$ cat src/rtl/data_mem_ctrl.sv
// Data-memory controller: bridges the core load/store path to a handshaked
// external memory port with sub-word access, RMW stores, stall and timeout.
module data_mem_ctrl #(
    parameter int S       = 32,
    parameter int AW      = 32,
    parameter int TIMEOUT = 255
) (
    input  logic          clk,
    input  logic          rst_n,
    input  logic [AW-1:0] a,
    input  logic [S-1:0]  din,
    output logic [S-1:0]  dout,
    input  logic          mread,
    input  logic          mwrite,
    input  logic [1:0]    msize,
    input  logic          munsigned,
    output logic          stall,
    output logic          err,
    output logic [AW-1:0] memory_addr,
    output logic          memory_rden,
    output logic          memory_wren,
    input  logic [S-1:0]  memory_read_val,
    output logic [S-1:0]  memory_write_val,
    input  logic          memory_response
);

    localparam int CW = $clog2(TIMEOUT + 1);

    typedef enum logic [1:0] {
        IDLE,
        RD,
        WR,
        DONE
    } state_t;

    state_t         state_q;
    state_t         state_d;
    logic [CW-1:0]  cnt_q;
    logic [1:0]     lane_q;
    logic [1:0]     size_q;
    logic           uns_q;
    logic           store_q;
    logic [S-1:0]   din_q;

    logic           req;
    logic           misaligned;
    logic           timeout_hit;
    logic           start;
    logic           bad;
    logic           abort;
    logic           cnt_clr;
    logic           ld_cap;
    logic           merge;
    logic [S-1:0]   load_val;
    logic [S-1:0]   merge_val;
    logic [7:0]     rb;
    logic [15:0]    rh;

    assign req = mread | mwrite;

    assign misaligned = (msize == 2'b01 && a[0]) ||
                        (msize[1] && a[1:0] != 2'b00);

    assign timeout_hit = (cnt_q == CW'(TIMEOUT - 1));

    assign stall       = req && (state_q != DONE);
    assign memory_rden = (state_q == RD);
    assign memory_wren = (state_q == WR);

    // Pick the addressed lane from the read word and extend it to S bits.
    always_comb begin
        rb = memory_read_val[{lane_q, 3'b000} +: 8];
        rh = lane_q[1] ? memory_read_val[31:16] : memory_read_val[15:0];
        unique case (size_q)
            2'b00:   load_val = {{24{~uns_q & rb[7]}}, rb};
            2'b01:   load_val = {{16{~uns_q & rh[15]}}, rh};
            default: load_val = memory_read_val;
        endcase
    end

    // Overlay the stored byte/half onto the word fetched for read-modify-write.
    always_comb begin
        merge_val = memory_read_val;
        if (size_q == 2'b00) begin
            merge_val[{lane_q, 3'b000} +: 8] = din_q[7:0];
        end else begin
            merge_val[{lane_q[1], 4'b0000} +: 16] = din_q[15:0];
        end
    end

    // Next-state and per-cycle control strobes for the access sequence.
    always_comb begin
        state_d = state_q;
        start   = 1'b0;
        bad     = 1'b0;
        abort   = 1'b0;
        cnt_clr = 1'b0;
        ld_cap  = 1'b0;
        merge   = 1'b0;
        unique case (state_q)
            IDLE: begin
                if (req) begin
                    if (misaligned) begin
                        bad     = 1'b1;
                        state_d = DONE;
                    end else begin
                        start   = 1'b1;
                        cnt_clr = 1'b1;
                        state_d = (mwrite && msize[1]) ? WR : RD;
                    end
                end
            end
            RD: begin
                if (memory_response) begin
                    if (store_q) begin
                        merge   = 1'b1;
                        cnt_clr = 1'b1;
                        state_d = WR;
                    end else begin
                        ld_cap  = 1'b1;
                        state_d = DONE;
                    end
                end else if (timeout_hit) begin
                    abort   = 1'b1;
                    state_d = DONE;
                end
            end
            WR: begin
                if (memory_response) begin
                    state_d = DONE;
                end else if (timeout_hit) begin
                    abort   = 1'b1;
                    state_d = DONE;
                end
            end
            DONE: begin
                state_d = IDLE;
            end
            default: begin
                state_d = IDLE;
            end
        endcase
    end

    // State register.
    always_ff @(posedge clk or negedge rst_n) begin
        if (!rst_n) begin
            state_q <= IDLE;
        end else begin
            state_q <= state_d;
        end
    end

    // Per-phase wait counter, restarted whenever a strobe phase begins.
    always_ff @(posedge clk or negedge rst_n) begin
        if (!rst_n) begin
            cnt_q <= '0;
        end else if (cnt_clr) begin
            cnt_q <= '0;
        end else if (state_q == RD || state_q == WR) begin
            cnt_q <= cnt_q + 1'b1;
        end
    end

    // Request capture and registered memory-side address/data.
    always_ff @(posedge clk or negedge rst_n) begin
        if (!rst_n) begin
            lane_q           <= '0;
            size_q           <= '0;
            uns_q            <= 1'b0;
            store_q          <= 1'b0;
            din_q            <= '0;
            memory_addr      <= '0;
            memory_write_val <= '0;
        end else if (start) begin
            lane_q      <= a[1:0];
            size_q      <= msize;
            uns_q       <= munsigned;
            store_q     <= mwrite;
            din_q       <= din;
            memory_addr <= {a[AW-1:2], 2'b00};
            if (mwrite && msize[1]) begin
                memory_write_val <= din;
            end
        end else if (merge) begin
            memory_write_val <= merge_val;
        end
    end

    // Load result and sticky error flag.
    always_ff @(posedge clk or negedge rst_n) begin
        if (!rst_n) begin
            dout <= '0;
            err  <= 1'b0;
        end else begin
            if (ld_cap) begin
                dout <= load_val;
            end
            if (bad || abort) begin
                err <= 1'b1;
            end
        end
    end

endmodule

$ cat config.mk
export PLATFORM = asap7
export DESIGN_NAME = data_mem_ctrl
export DESIGN_NICKNAME = d
export VERILOG_FILES = /design/src/rtl/data_mem_ctrl.sv
export SDC_FILE = /design/constraint.sdc
export NUM_CORES = 1
export LEC_CHECK = 0
export BUFFER_PORTS_ARGS = -buffer_cell BUFx2_ASAP7_75t_R
export CELL_PAD_IN_SITES_DETAIL_PLACEMENT = 0
export CELL_PAD_IN_SITES_GLOBAL_PLACEMENT = 1
export CORE_ASPECT_RATIO = 0.7
export CORE_MARGIN = 1
export CORE_UTILIZATION = 30
export CORNER = TC
export CTS_CLUSTER_SIZE = 20
export DETAILED_ROUTE_END_ITERATION = 10
export PLACE_DENSITY_LB_ADDON = 0.1
export SKIP_LAST_GASP = 1
export SLEW_MARGIN = 0
export SYNTH_ARGS = -nofsm -noshare
export SYNTH_HDL_FRONTEND = slang
export SYNTH_SLANG_ARGS = --single-unit
$ cat constraint.sdc
# times in ps, capacitances in fF
create_clock -name clk -period 312 [get_ports clk]
set_input_delay 31.2 -clock clk [delete_from_list [all_inputs] [get_ports clk]]
set_output_delay 31.2 -clock clk [all_outputs]
set_load 2 [all_outputs]
==> After elaboration in Yosys (flattened, before gate mapping) <==
Cells that the tools add are included.
{ "classes": {"bitwise": 4, "shifts": 5, "n_reduce_logical": 14, "muxes": 34, "add_sub_neg": 3, "n_eq_ne": 9} }
{ "op_table": {"columns": ["operator", "n"], "rows": [
  ["two-way mux 32 bit", 4],
  ["bitwise mux 32 bit", 2],
  ["case mux 32 bit (2 select lines)", 1],
  ["variable shift 16 x 7 -> 32 bit (first input constant)", 1],
  ["variable shift 8 x 7 -> 32 bit (first input constant)", 1],
  ["indexed part select 16 x 7 -> 32 bit", 1],
  ["indexed part select 32 x 6 -> 8 bit", 1],
  ["indexed part select 8 x 7 -> 32 bit", 1],
  ["two-way mux 1 bit", 16],
  ["two-way mux 16 bit", 1],
  ["two-way mux 8 bit", 2],
  ["negation 5 -> 7 bit", 2],
  ["two-way mux 2 bit", 6],
  ["adder 8 x 1 -> 8 bit (second input constant)", 1],
  ["== test 8 bit (second input constant)", 1],
  ["case mux 2 bit (4 select lines)", 1],
  ["== test 2 x 1 -> 1 bit (second input constant)", 3],
  ["nonzero test 2 bit", 3],
  ["== test 2 bit (second input constant)", 2],
  ["logical AND 1 bit", 4],
  ["zero test 2 bit", 2],
  ["!= test 2 bit (second input constant)", 2],
  ["logical OR 1 bit", 3],
  ["AND 1 bit", 2],
  ["other kinds (6)", 6]
]} }
{ "totals": {"word_cells": 80, "regBits": 127, "output_inout_bits": 100} }

==> Longest topological paths before layout <==
Gate-level depths: netlist of the first run.
{ "logic_depth": {"word_depth": 8, "mapped_depth": 8, "depth_no_buf": 5} }

==> Worst setup path after synthesis of the first run <==
Ideal clock, no wire load.
{ "synth_path": {"kind": "flip-flop to flip-flop", "start": "register lane_q[0]", "end": "register memory_write_val[23]", "arrival_time_ps": 251.0, "synth_period_minus_slack_ps": 278.9, "path_stages_with_launch": 8, "setup_slack_ps": 33.1, "required_time_ps": 284.0, "path_cell_list": "DFFASRHQNx1 -> INVx1 -> AO21x1 -> BUFx3 -> BUFx2 -> NAND2x1 -> OA211x2 -> OAI22x1"} }
{ "synth_via": {"elab_chain_cells": 6} }
{ "synth_rtl": {"columns": ["item", "line_no", "rtl"], "rows": [
  ["start: declaration", "39", "logic [1:0] lane_q;"],
  ["start signal: assignment", "176", "lane_q <= a[1:0];"],
  ["negation 5 -> 7 bit (*)", "85", "merge_val[{lane_q, 3'b000} +: 8] = din_q[7:0];"],
  ["indexed part select 8 x 7 -> 32 bit / variable shift 8 x 7 -> 32 bit (equally long branches)", "85", null],
  ["bitwise mux 32 bit (*)", "85", null],
  ["two-way mux 32 bit (*)", "84", "if (size_q == 2'b00) begin"],
  ["two-way mux 32 bit (*)", "185", "end else if (merge) begin"],
  ["two-way mux 32 bit (*)", "175", "end else if (start) begin"],
  ["end signal: assignment", "183", "memory_write_val <= din;"],
  ["end signal: assignment", "186", "memory_write_val <= merge_val;"],
  ["end: declaration", "23", "output logic [S-1:0] memory_write_val,"]
]} }
Mark *: on every way between the ends. The rest lies on a longest branch, timed or not. The select of a mux whose other input is x is not followed.
A chain may end at the register's enable or synchronous reset.

==> Final worst setup path of the first run <==
{ "layout_path": {"start": "register state_q[0]", "end": "register memory_write_val[19]"} }
{ "layout_via": {"elab_chain_cells": 4} }
{ "layout_rtl": {"columns": ["item", "line_no", "rtl"], "rows": [
  ["start: declaration", "36", "state_t state_q;"],
  ["start signal: assignment", "150", "state_q <= state_d;"],
  ["zero test 2 bit / == test 2 x 1 -> 1 bit (equally long branches)", "100", "unique case (state_q)"],
  ["two-way mux 1 bit", "100", null],
  ["!= test 2 x 1 -> 1 bit (no source line) / nonzero test 2 bit (equally long branches)", null, null],
  ["AND reduction 2 bit (no source line)", null, null]
]} }
Parallel ways exist; a longest one is shown, timed or not.

==> impl_metrics.yaml, run 1 <==
run_status:
  status: "finished, final reports clean"
placed_design:
  place_area_um2: 125
  place_hpwl_mm: 2.29
  dp.cells: 1134
  numPortBuffers: 201
  gp_congestion: 0.555
cts:
  ctsResizeCount: 0
  cts_root_buffer: "BUFx8"
  cts-htree-levels: 4
  post_cts.repair.setup_buffers: 0
  clock_sinks: 127
  cts_tree: "built"
  path_clk_slew_ps: 12
  insertion_delay_ps: 78
  hold_buffers: 138
  numCtsBuffers: 17
  cts_buffer_depth: 2
timing:
  slew_viol_final: 0
  relSlewSlack_pct: 56.3
  fin_skew_ps: 5.61
  tightest_slew_ps: 140
  fin_crit_sh_pct: 94.2
  hold_viol: 0
  fin_tns_setup_ps: 0
  rsz0062_at_grt: "false"
  fmax_mhz: 3400
  fin_hold_ws_ps: 5.82
  fin_crit_ps: 294
  final-setup-viol-count: 0
global_route:
  overflow: 0
  grt_pass1_vias: 7881
  grt_max_degree: 54
  grt_usage_pct: 8.80
  grt_pass1_wl_mm: 4.54
route:
  drt_iter0_drc: 257
  vias: 8817
  dr.pass1.iters: 4
  wirelength_mm: 3.08
  wl_per_cell_um: 2.36
  route.detailed.drc: 0
  viasPerCell: 6.76
  antenna_left: 0
die:
  dieArea_um2: 420
  rows: 56
  core_um2: 333
  die_w_um: 24.1
  die_h_um: 17.5
  floorplan.initialDensity_pct: 30.7
  boundaryPins: 204
pwr:
  p_int_mw: 1.98
  p_seq_share_pct: 30.9
  p_clk_share_pct: 22.4
  sw_frac_of_total_pct: 37.8
  p_leak_nw: 103
  p_per_area_nw_per_um2: 22400
  p_comb_share_pct: 46.8
  vdd_drop_max_v: 0.00926
  p_sw_mw: 1.20
worst_hold_path:
  holdCritPathClass: "input pin to register"
  min_from: "memory_response"
layout:
  finalNonFillerCells: 1304
  fin_area_um2: 142
  register_area_um2: 48.1
  area_delta_synth_final_pct: 38.7
  final_cell_mix: "340 x BUFx2, 127 x DFFASRHQNx1, 127 x TIEHIx1"
  mostFrequentLayoutCell: "BUFx2"
  antennaDiodeCount: 0
  finalNetCount: 1283
  fillers: 1835
  finish.utilization_pct: 42.6
  drive_above_1_share_pct: 42.8
  multi_input_area_um2: 44.0
critical_path:
  critical_path_peak_fanout: 51
  r2r-start: "state_q[0]"
  required_ps: 366
  critPathArrivalTime_ps: 348
  start_kind: "register"
  endpoint_kind: "register"
  crit_path_start: "state_q[0]"
  path_class: "register to register"
flow_run:
  drv_cap: 0
synthesis:
  yosysUniqueCellTypes: 32
  synth_seq_area_share_pct: 47.0
  syn_avg_cell_area_um2: 0.143
  yosys_register_bits: 127
  yosysWarnings: 1
  syn_inst: 715
  synth_area_um2: 102
[critical path, stage by stage, from the launching register on]
cell,delay [ps]
DFFASRHQNx1,65
OA211x2,40
OAI21x1,20
BUFx10,33
OA211x2,69
OAI22x1,15
[cell families after synthesis]
kind of cell    after synthesis  synth area share [%]
compound gates              255                  29.2
xor+xnor                      4                 0.627
simple gates                151                  13.1
flops                       127                  47.0
other cells                   2                0.0854
buf+inv                     176                  9.97
[sequential cells by signal, indices dropped and copies added, names as in the netlist]
name / count
dout: 32
memory_write_val: 32
memory_addr: 30
din_q: 16
cnt_q: 8
lane_q: 2
size_q: 2
state_q: 2
err: 1
store_q: 1
uns_q: 1
[through the flow]
| stage | setup WS [ps] | power (mW) |
|---|---|---|
| CTS | 22.3 | 3.20 |
| global placement | 29.4 | 2.45 |
| detailed placement | 29.3 | 2.45 |
| finish | 18.1 | 3.18 |
| global route | 12.3 | 3.30 |
| floorplan | 33.1 | 2.06 |
[final timing paths]
kind                                   endpoint  depth (start not counted)  slack (ps)
min                                  state_q[0]                          4           6
max in group asynchronous                   err                          5         202
min in group asynchronous   memory_write_val[7]                          4          16
max reg2reg                memory_write_val[19]                          5          18
max                        memory_write_val[19]                          5          18
min reg2reg                            dout[28]                          1          56
[power by group through the flow]
stage	logic (mW)	registers (mW)	clock network (mW)
CTS	1.50	0.980	0.722
floorplan	1.11	0.944	0
finish	1.49	0.981	0.711
global placement	1.46	0.989	0
detailed placement	1.46	0.988	0
global route	1.57	0.996	0.739
[cells in the mapped netlist]
library cell | n | area, um2
BUFx12f | 2 | 0.525
OR3x1 | 9 | 0.787
AND2x4 | 1 | 0.146
OAI22x1 | 23 | 3.35
OA21x2 | 18 | 1.84
DFFASRHQNx1 | 127 | 48.1
OR2x2 | 10 | 0.875
OR4x1 | 5 | 0.510
AO21x1 | 76 | 6.65
AND2x2 | 51 | 4.46
AO221x1 | 24 | 3.50
BUFx6f | 5 | 0.729
AOI22x1 | 27 | 3.94
BUFx4f | 1 | 0.117
OA211x2 | 18 | 2.10
INVx1 | 125 | 5.47
AOI21x1 | 13 | 1.52
NOR2x1 | 17 | 1.49
BUFx2 | 27 | 1.97
TIEHIx1 | 1 | 0.0437
NAND2x1 | 44 | 3.85
OR5x1 | 1 | 0.117
XNOR2x2 | 1 | 0.160
AO32x1 | 10 | 1.17
AND4x1 | 2 | 0.204
OAI21x1 | 33 | 3.85
BUFx3 | 16 | 1.40
XOR2x2 | 3 | 0.481
AND3x1 | 11 | 0.962
AO222x2 | 7 | 1.22
TIELOx1 | 1 | 0.0437
AO22x1 | 6 | 0.787
[area by class of cell]
class / count / share of cell area [%]
Tap cell: 112 / 2.30
Timing Repair Buffer: 369 / 19.8
Tie cell: 129 / 3.97
Inverter: 125 / 3.85
Clock buffer: 27 / 4.95
Clock inverter: 5 / 0.308
Sequential cell: 127 / 33.9
Multi-Input combinational cell: 410 / 30.9
[layer usage]
layer	vias up	wire length (um)	part of all wire, %	global-route usage (%)
M1	3232	-	-	-
M2	4951	1420	46	23.4
M3	492	1300	42	14.9
M4	142	233	7.6	2.64
M5	0	130	4.2	2.60
M6	0	0	0	0
M7	-	0	0	0
Note: power is estimated with default switching activity, not from simulation.
==> run 2, diff against run 1 <==
- CORE_ASPECT_RATIO: 0.7 -> 1.4
==> impl_metrics.yaml, run 2 (synthesized netlist as in run 1, its figures left out) <==
cts:
  cts_buffer_depth: 2
  clock_sinks: 127
  numCtsBuffers: 17
  cts_root_buffer: "BUFx8"
  cts_tree: "built"
  insertion_delay_ps: 79
  path_clk_slew_ps: 12
  post_cts.repair.setup_buffers: 0
  cts-htree-levels: 4
route:
  antenna_left: 0
  wirelength_mm: 3.04
  viasPerCell: 6.43
  dr.pass1.iters: 4
  route.detailed.drc: 0
  wl_per_cell_um: 2.25
  drt_iter0_drc: 216
  vias: 8696
layout:
  final_cell_mix: "339 x BUFx2, 127 x DFFASRHQNx1, 127 x TIEHIx1"
  mostFrequentLayoutCell: "BUFx2"
  area_delta_synth_final_pct: 39.8
  antennaDiodeCount: 0
  finalNetCount: 1283
  drive_above_1_share_pct: 42.8
  reg_top3: "dout (32), memory_write_val (32), memory_addr (30)"
critical_path:
  path_delay_family: "simple AND/OR/NAND/NOR gates"
  endpoint_kind: "register"
  path_class: "register to register"
  start_kind: "register"
  required_ps: 371
  critical_path_peak_fanout: 24
  critPathArrivalTime_ps: 341
  rrSetupSlack_ps: 30
  path_cells: "BUFx3, OR4x1, BUFx6f, NAND2x1, OA21x2"
  cpPeakStageDelay_ps: 75
  slowest_stage: "OR4x1"
  worst-path-buf-inv: 2
timing:
  fin_skew_ps: 6.16
  fmax_mhz: 3550
  fin_tns_setup_ps: 0
  fin_crit_sh_pct: 90.4
  tightest_slew_ps: 131
  fin_crit_ps: 282
  rsz0062_at_grt: "false"
  relSlewSlack_pct: 58.9
  slew_viol_final: 0
  hold_viol: 0
  final-setup-viol-count: 0
global_route:
  grt_max_degree: 44
  grt_pass1_wl_mm: 4.53
  grt_pass1_vias: 8158
  grt_usage_pct: 8.83
  overflow: 0
worst_hold_path:
  holdCritPathClass: "input pin to register"
pwr:
  vdd_drop_max_v: 0.00558
  p_leak_nw: 102
  p_per_area_nw_per_um2: 21900
  finalPower_mw: 3.13
die:
  rows: 80
  dieArea_um2: 420
  die_w_um: 17.6
  core_um2: 336
  boundaryPins: 204
  floorplan.initialDensity_pct: 30.5
  die_h_um: 23.9
placed_design:
  place_hpwl_mm: 2.32
  gp_congestion: 0.549
  numPortBuffers: 201
run_status:
  status: "finished, final reports clean"
flow_run:
  drv_cap: 0
-- run 2: final timing paths --
kind,start,end,depth (start not counted)
min,memory_read_val[4],dout[4],4
max reg2reg,state_q[0],dout[13],5
max,state_q[0],dout[13],5
min in group asynchronous,rst_n,memory_addr[30],4
max in group asynchronous,rst_n,memory_addr[5],5
min reg2reg,memory_write_val[17],memory_write_val[17],1
-- run 2: per-stage QoR --
stage | util (%) | area (um2) | setup slack [ps] | hold WS [ps] | std cells
floorplan | - | 108 | 33.1 | 10.0 | 842
global placement | 37.6 | 126 | 33.4 | 56.8 | 1187
detailed placement | 37.6 | 126 | 33.1 | 57.1 | 1187
CTS | 42.6 | 143 | 30.0 | 0.479 | 1352
global route | 42.6 | 143 | 20.2 | 1.40 | 1352
finish | 42.6 | 143 | 30.1 | 3.42 | 1352
-- run 2: power breakdown --
| part | leakage (nW) | internal, mW | switching [mW] | total, mW |
|---|---|---|---|---|
| registers | 22.1 | 0.799 | 0.177 | 0.976 |
| clock network | 10.7 | 0.452 | 0.222 | 0.674 |
| logic | 69.7 | 0.705 | 0.778 | 1.48 |
| total | 102 | 1.96 | 1.18 | 3.13 |
-- run 2: tightest hold or removal path, delay by kind of cell --
kind / cells / cell delay [ps]
buffers and inverters: 2 / 28
AO/OA/AOI/OAI: 2 / 36
-- run 2: per-layer routing --
| metal | global-route usage (%) | vias to the layer above | routed length, um |
|---|---|---|---|
| M1 | - | 3232 | - |
| M2 | 18.0 | 4915 | 1110 |
| M3 | 19.2 | 447 | 1580 |
| M4 | 2.94 | 102 | 239 |
| M5 | 2.74 | 0 | 117 |
| M6 | 0 | 0 | 0 |
| M7 | 0 | - | 0 |
-- run 2: area by class of cell --
class / count / area [um2]
Clock buffer: 29 / 6.85
Clock inverter: 3 / 0.233
Fill cell: 1888 / 193
Inverter: 125 / 5.47
Multi-Input combinational cell: 410 / 44.0
Sequential cell: 127 / 48.1
Tap cell: 160 / 4.67
Tie cell: 129 / 5.64
Timing Repair Buffer: 369 / 28.1
-- run 2: what timing repair did --
action	in CTS	in global routing
hold endpoints to repair	146	0
gates resized for setup	0	0
hold buffers	133	0
==> run 3, diff against run 2 <==
- CORE_UTILIZATION: 30 -> 40
==> impl_metrics.yaml, run 3 (synthesized netlist as in run 1, its figures left out) <==
timing:
  rsz0062_at_grt: "false"
  fin_hold_ws_ps: 6.20
  fin_tns_setup_ps: 0
  relSlewSlack_pct: 48.5
  tightest_slew_ps: 165
  slew_viol_final: 0
  fin_crit_ps: 300
  fin_crit_sh_pct: 96.1
  fin_skew_ps: 4.66
  final-setup-viol-count: 0
  hold_viol: 0
  fmax_mhz: 3340
layout:
  fillers: 1467
  drive_above_1_share_pct: 45.4
  reg_top3: "dout (32), memory_write_val (32), memory_addr (30)"
  final_cell_mix: "395 x BUFx2, 127 x DFFASRHQNx1, 127 x TIEHIx1"
  mostFrequentLayoutCell: "BUFx2"
  fin_area_um2: 145
  antennaDiodeCount: 0
  area_delta_synth_final_pct: 41.4
  finalNetCount: 1343
placed_design:
  place_hpwl_mm: 2.05
  gp_congestion: 0.589
  numPortBuffers: 201
  place_area_um2: 126
pwr:
  p_sw_mw: 1.14
  p_seq_share_pct: 32.6
  p_clk_share_pct: 16.4
  p_int_mw: 1.83
  p_comb_share_pct: 50.9
  vdd_drop_max_v: 0.00514
  p_leak_nw: 103
  p_per_area_nw_per_um2: 20600
  sw_frac_of_total_pct: 38.4
die:
  die_h_um: 20.9
  boundaryPins: 204
  die_w_um: 15.5
  core_um2: 250
  rows: 69
  dieArea_um2: 325
  floorplan.initialDensity_pct: 40.9
global_route:
  grtUsagem4_pct: 3.19
  use_m2_pct: 21.4
  grt_max_degree: 81
  use_m3_pct: 23.2
  grt-busiest-layer: "M3"
  grt_pass1_wl_mm: 4.32
  grt_usage_pct: 10.6
  grt_pass1_vias: 8301
  overflow: 0
run_status:
  status: "finished, final reports clean"
cts:
  cts_buffer_depth: 2
  cts-htree-levels: 4
  cts_root_buffer: "BUFx4"
  cts_tree: "built"
  clock_sinks: 127
  path_clk_slew_ps: 14
  numCtsBuffers: 17
  insertion_delay_ps: 83
critical_path:
  cpPeakStageDelay_ps: 65
  required_ps: 376
  worst-path-buf-inv: 2
  rrSetupSlack_ps: 12
  start_kind: "register"
  critPathMostFrequentCell: "OA211x2"
  path_cells: "OA211x2, OAI21x1, BUFx12, OA211x2, OAI22x1, BUFx2"
  slowest_stage: "DFFASRHQNx1"
  critical_path_peak_fanout: 80
  endpoint_kind: "register"
  path_delay_family: "compound AO/OA/AOI/OAI gates"
  critPathArrivalTime_ps: 364
  path_class: "register to register"
route:
  dr.pass1.iters: 4
  vias: 8746
  wl_per_cell_um: 2.01
  viasPerCell: 6.31
  drt_iter0_drc: 221
  antenna_left: 0
  wirelength_mm: 2.79
  route.detailed.drc: 0
worst_hold_path:
  holdCritPathClass: "input pin to register"
flow_run:
  drv_cap: 0
## run 3: layout make-up
cell class | instances | area, um2 | area share, %
Tap cell | 138 | 4.02 | 2.78
Sequential cell | 127 | 48.1 | 33.2
Clock buffer | 25 | 4.62 | 3.19
Clock inverter | 4 | 0.306 | 0.211
Timing Repair Buffer | 429 | 32.7 | 22.6
Multi-Input combinational cell | 410 | 44.0 | 30.4
Tie cell | 129 | 5.64 | 3.90
Inverter | 125 | 5.47 | 3.78
## run 3: power by group through the flow
stage / Sequential, mW / Clock, mW / Combinational (mW)
after floorplan: 0.944 / 0 / 1.11
after global placement: 0.982 / 0 / 1.45
after detailed placement: 0.984 / 0 / 1.45
after CTS: 0.974 / 0.497 / 1.52
after global routing: 0.986 / 0.513 / 1.59
final: 0.973 / 0.489 / 1.52
## run 3: stage by stage
stage                     power, mW  setup slack [ps]  utilization (%)  cells
after global routing           3.09            0.0442             57.8   1387
after detailed placement       2.44              21.5             50.2   1164
final                          2.98              12.2             57.8   1387
after floorplan                2.06              33.1                -    842
after CTS                      2.99              5.40             57.5   1377
after global placement         2.43              26.1             50.2   1164
## run 3: path summary, 6_finish.rpt
path | startpoint | to | cells after the start
max | state_q[1] | memory_write_val[2] | 6
min | memory_read_val[13] | memory_write_val[13] | 4
max reg2reg | state_q[1] | memory_write_val[2] | 6
min reg2reg | dout[21] | dout[21] | 1
max in group asynchronous | rst_n | din_q[9] | 5
min in group asynchronous | rst_n | lane_q[1] | 4
## run 3: what timing repair did
action                                 4_1_cts  5_1_grt
setup buffers                                0        1
setup endpoints to repair                    0       10
resized for setup                            0        1
endpoints found under the hold margin      165       11
hold buffers                               184        9
## run 3: worst register-to-register path, delay by kind of cell (launching register included)
family | cells | stage delay (ps)
buffers and inverters | 2 | 64
AO/OA/AOI/OAI | 4 | 151
flip-flops | 1 | 65
## run 3: routing by layer
| metal | vias to the layer above | wire length, um |
|---|---|---|
| M1 | 3349 | - |
| M2 | 4769 | 976 |
| M3 | 503 | 1500 |
| M4 | 125 | 195 |
| M5 | 0 | 120 |
| M6 | 0 | 0 |
| M7 | - | 0 |
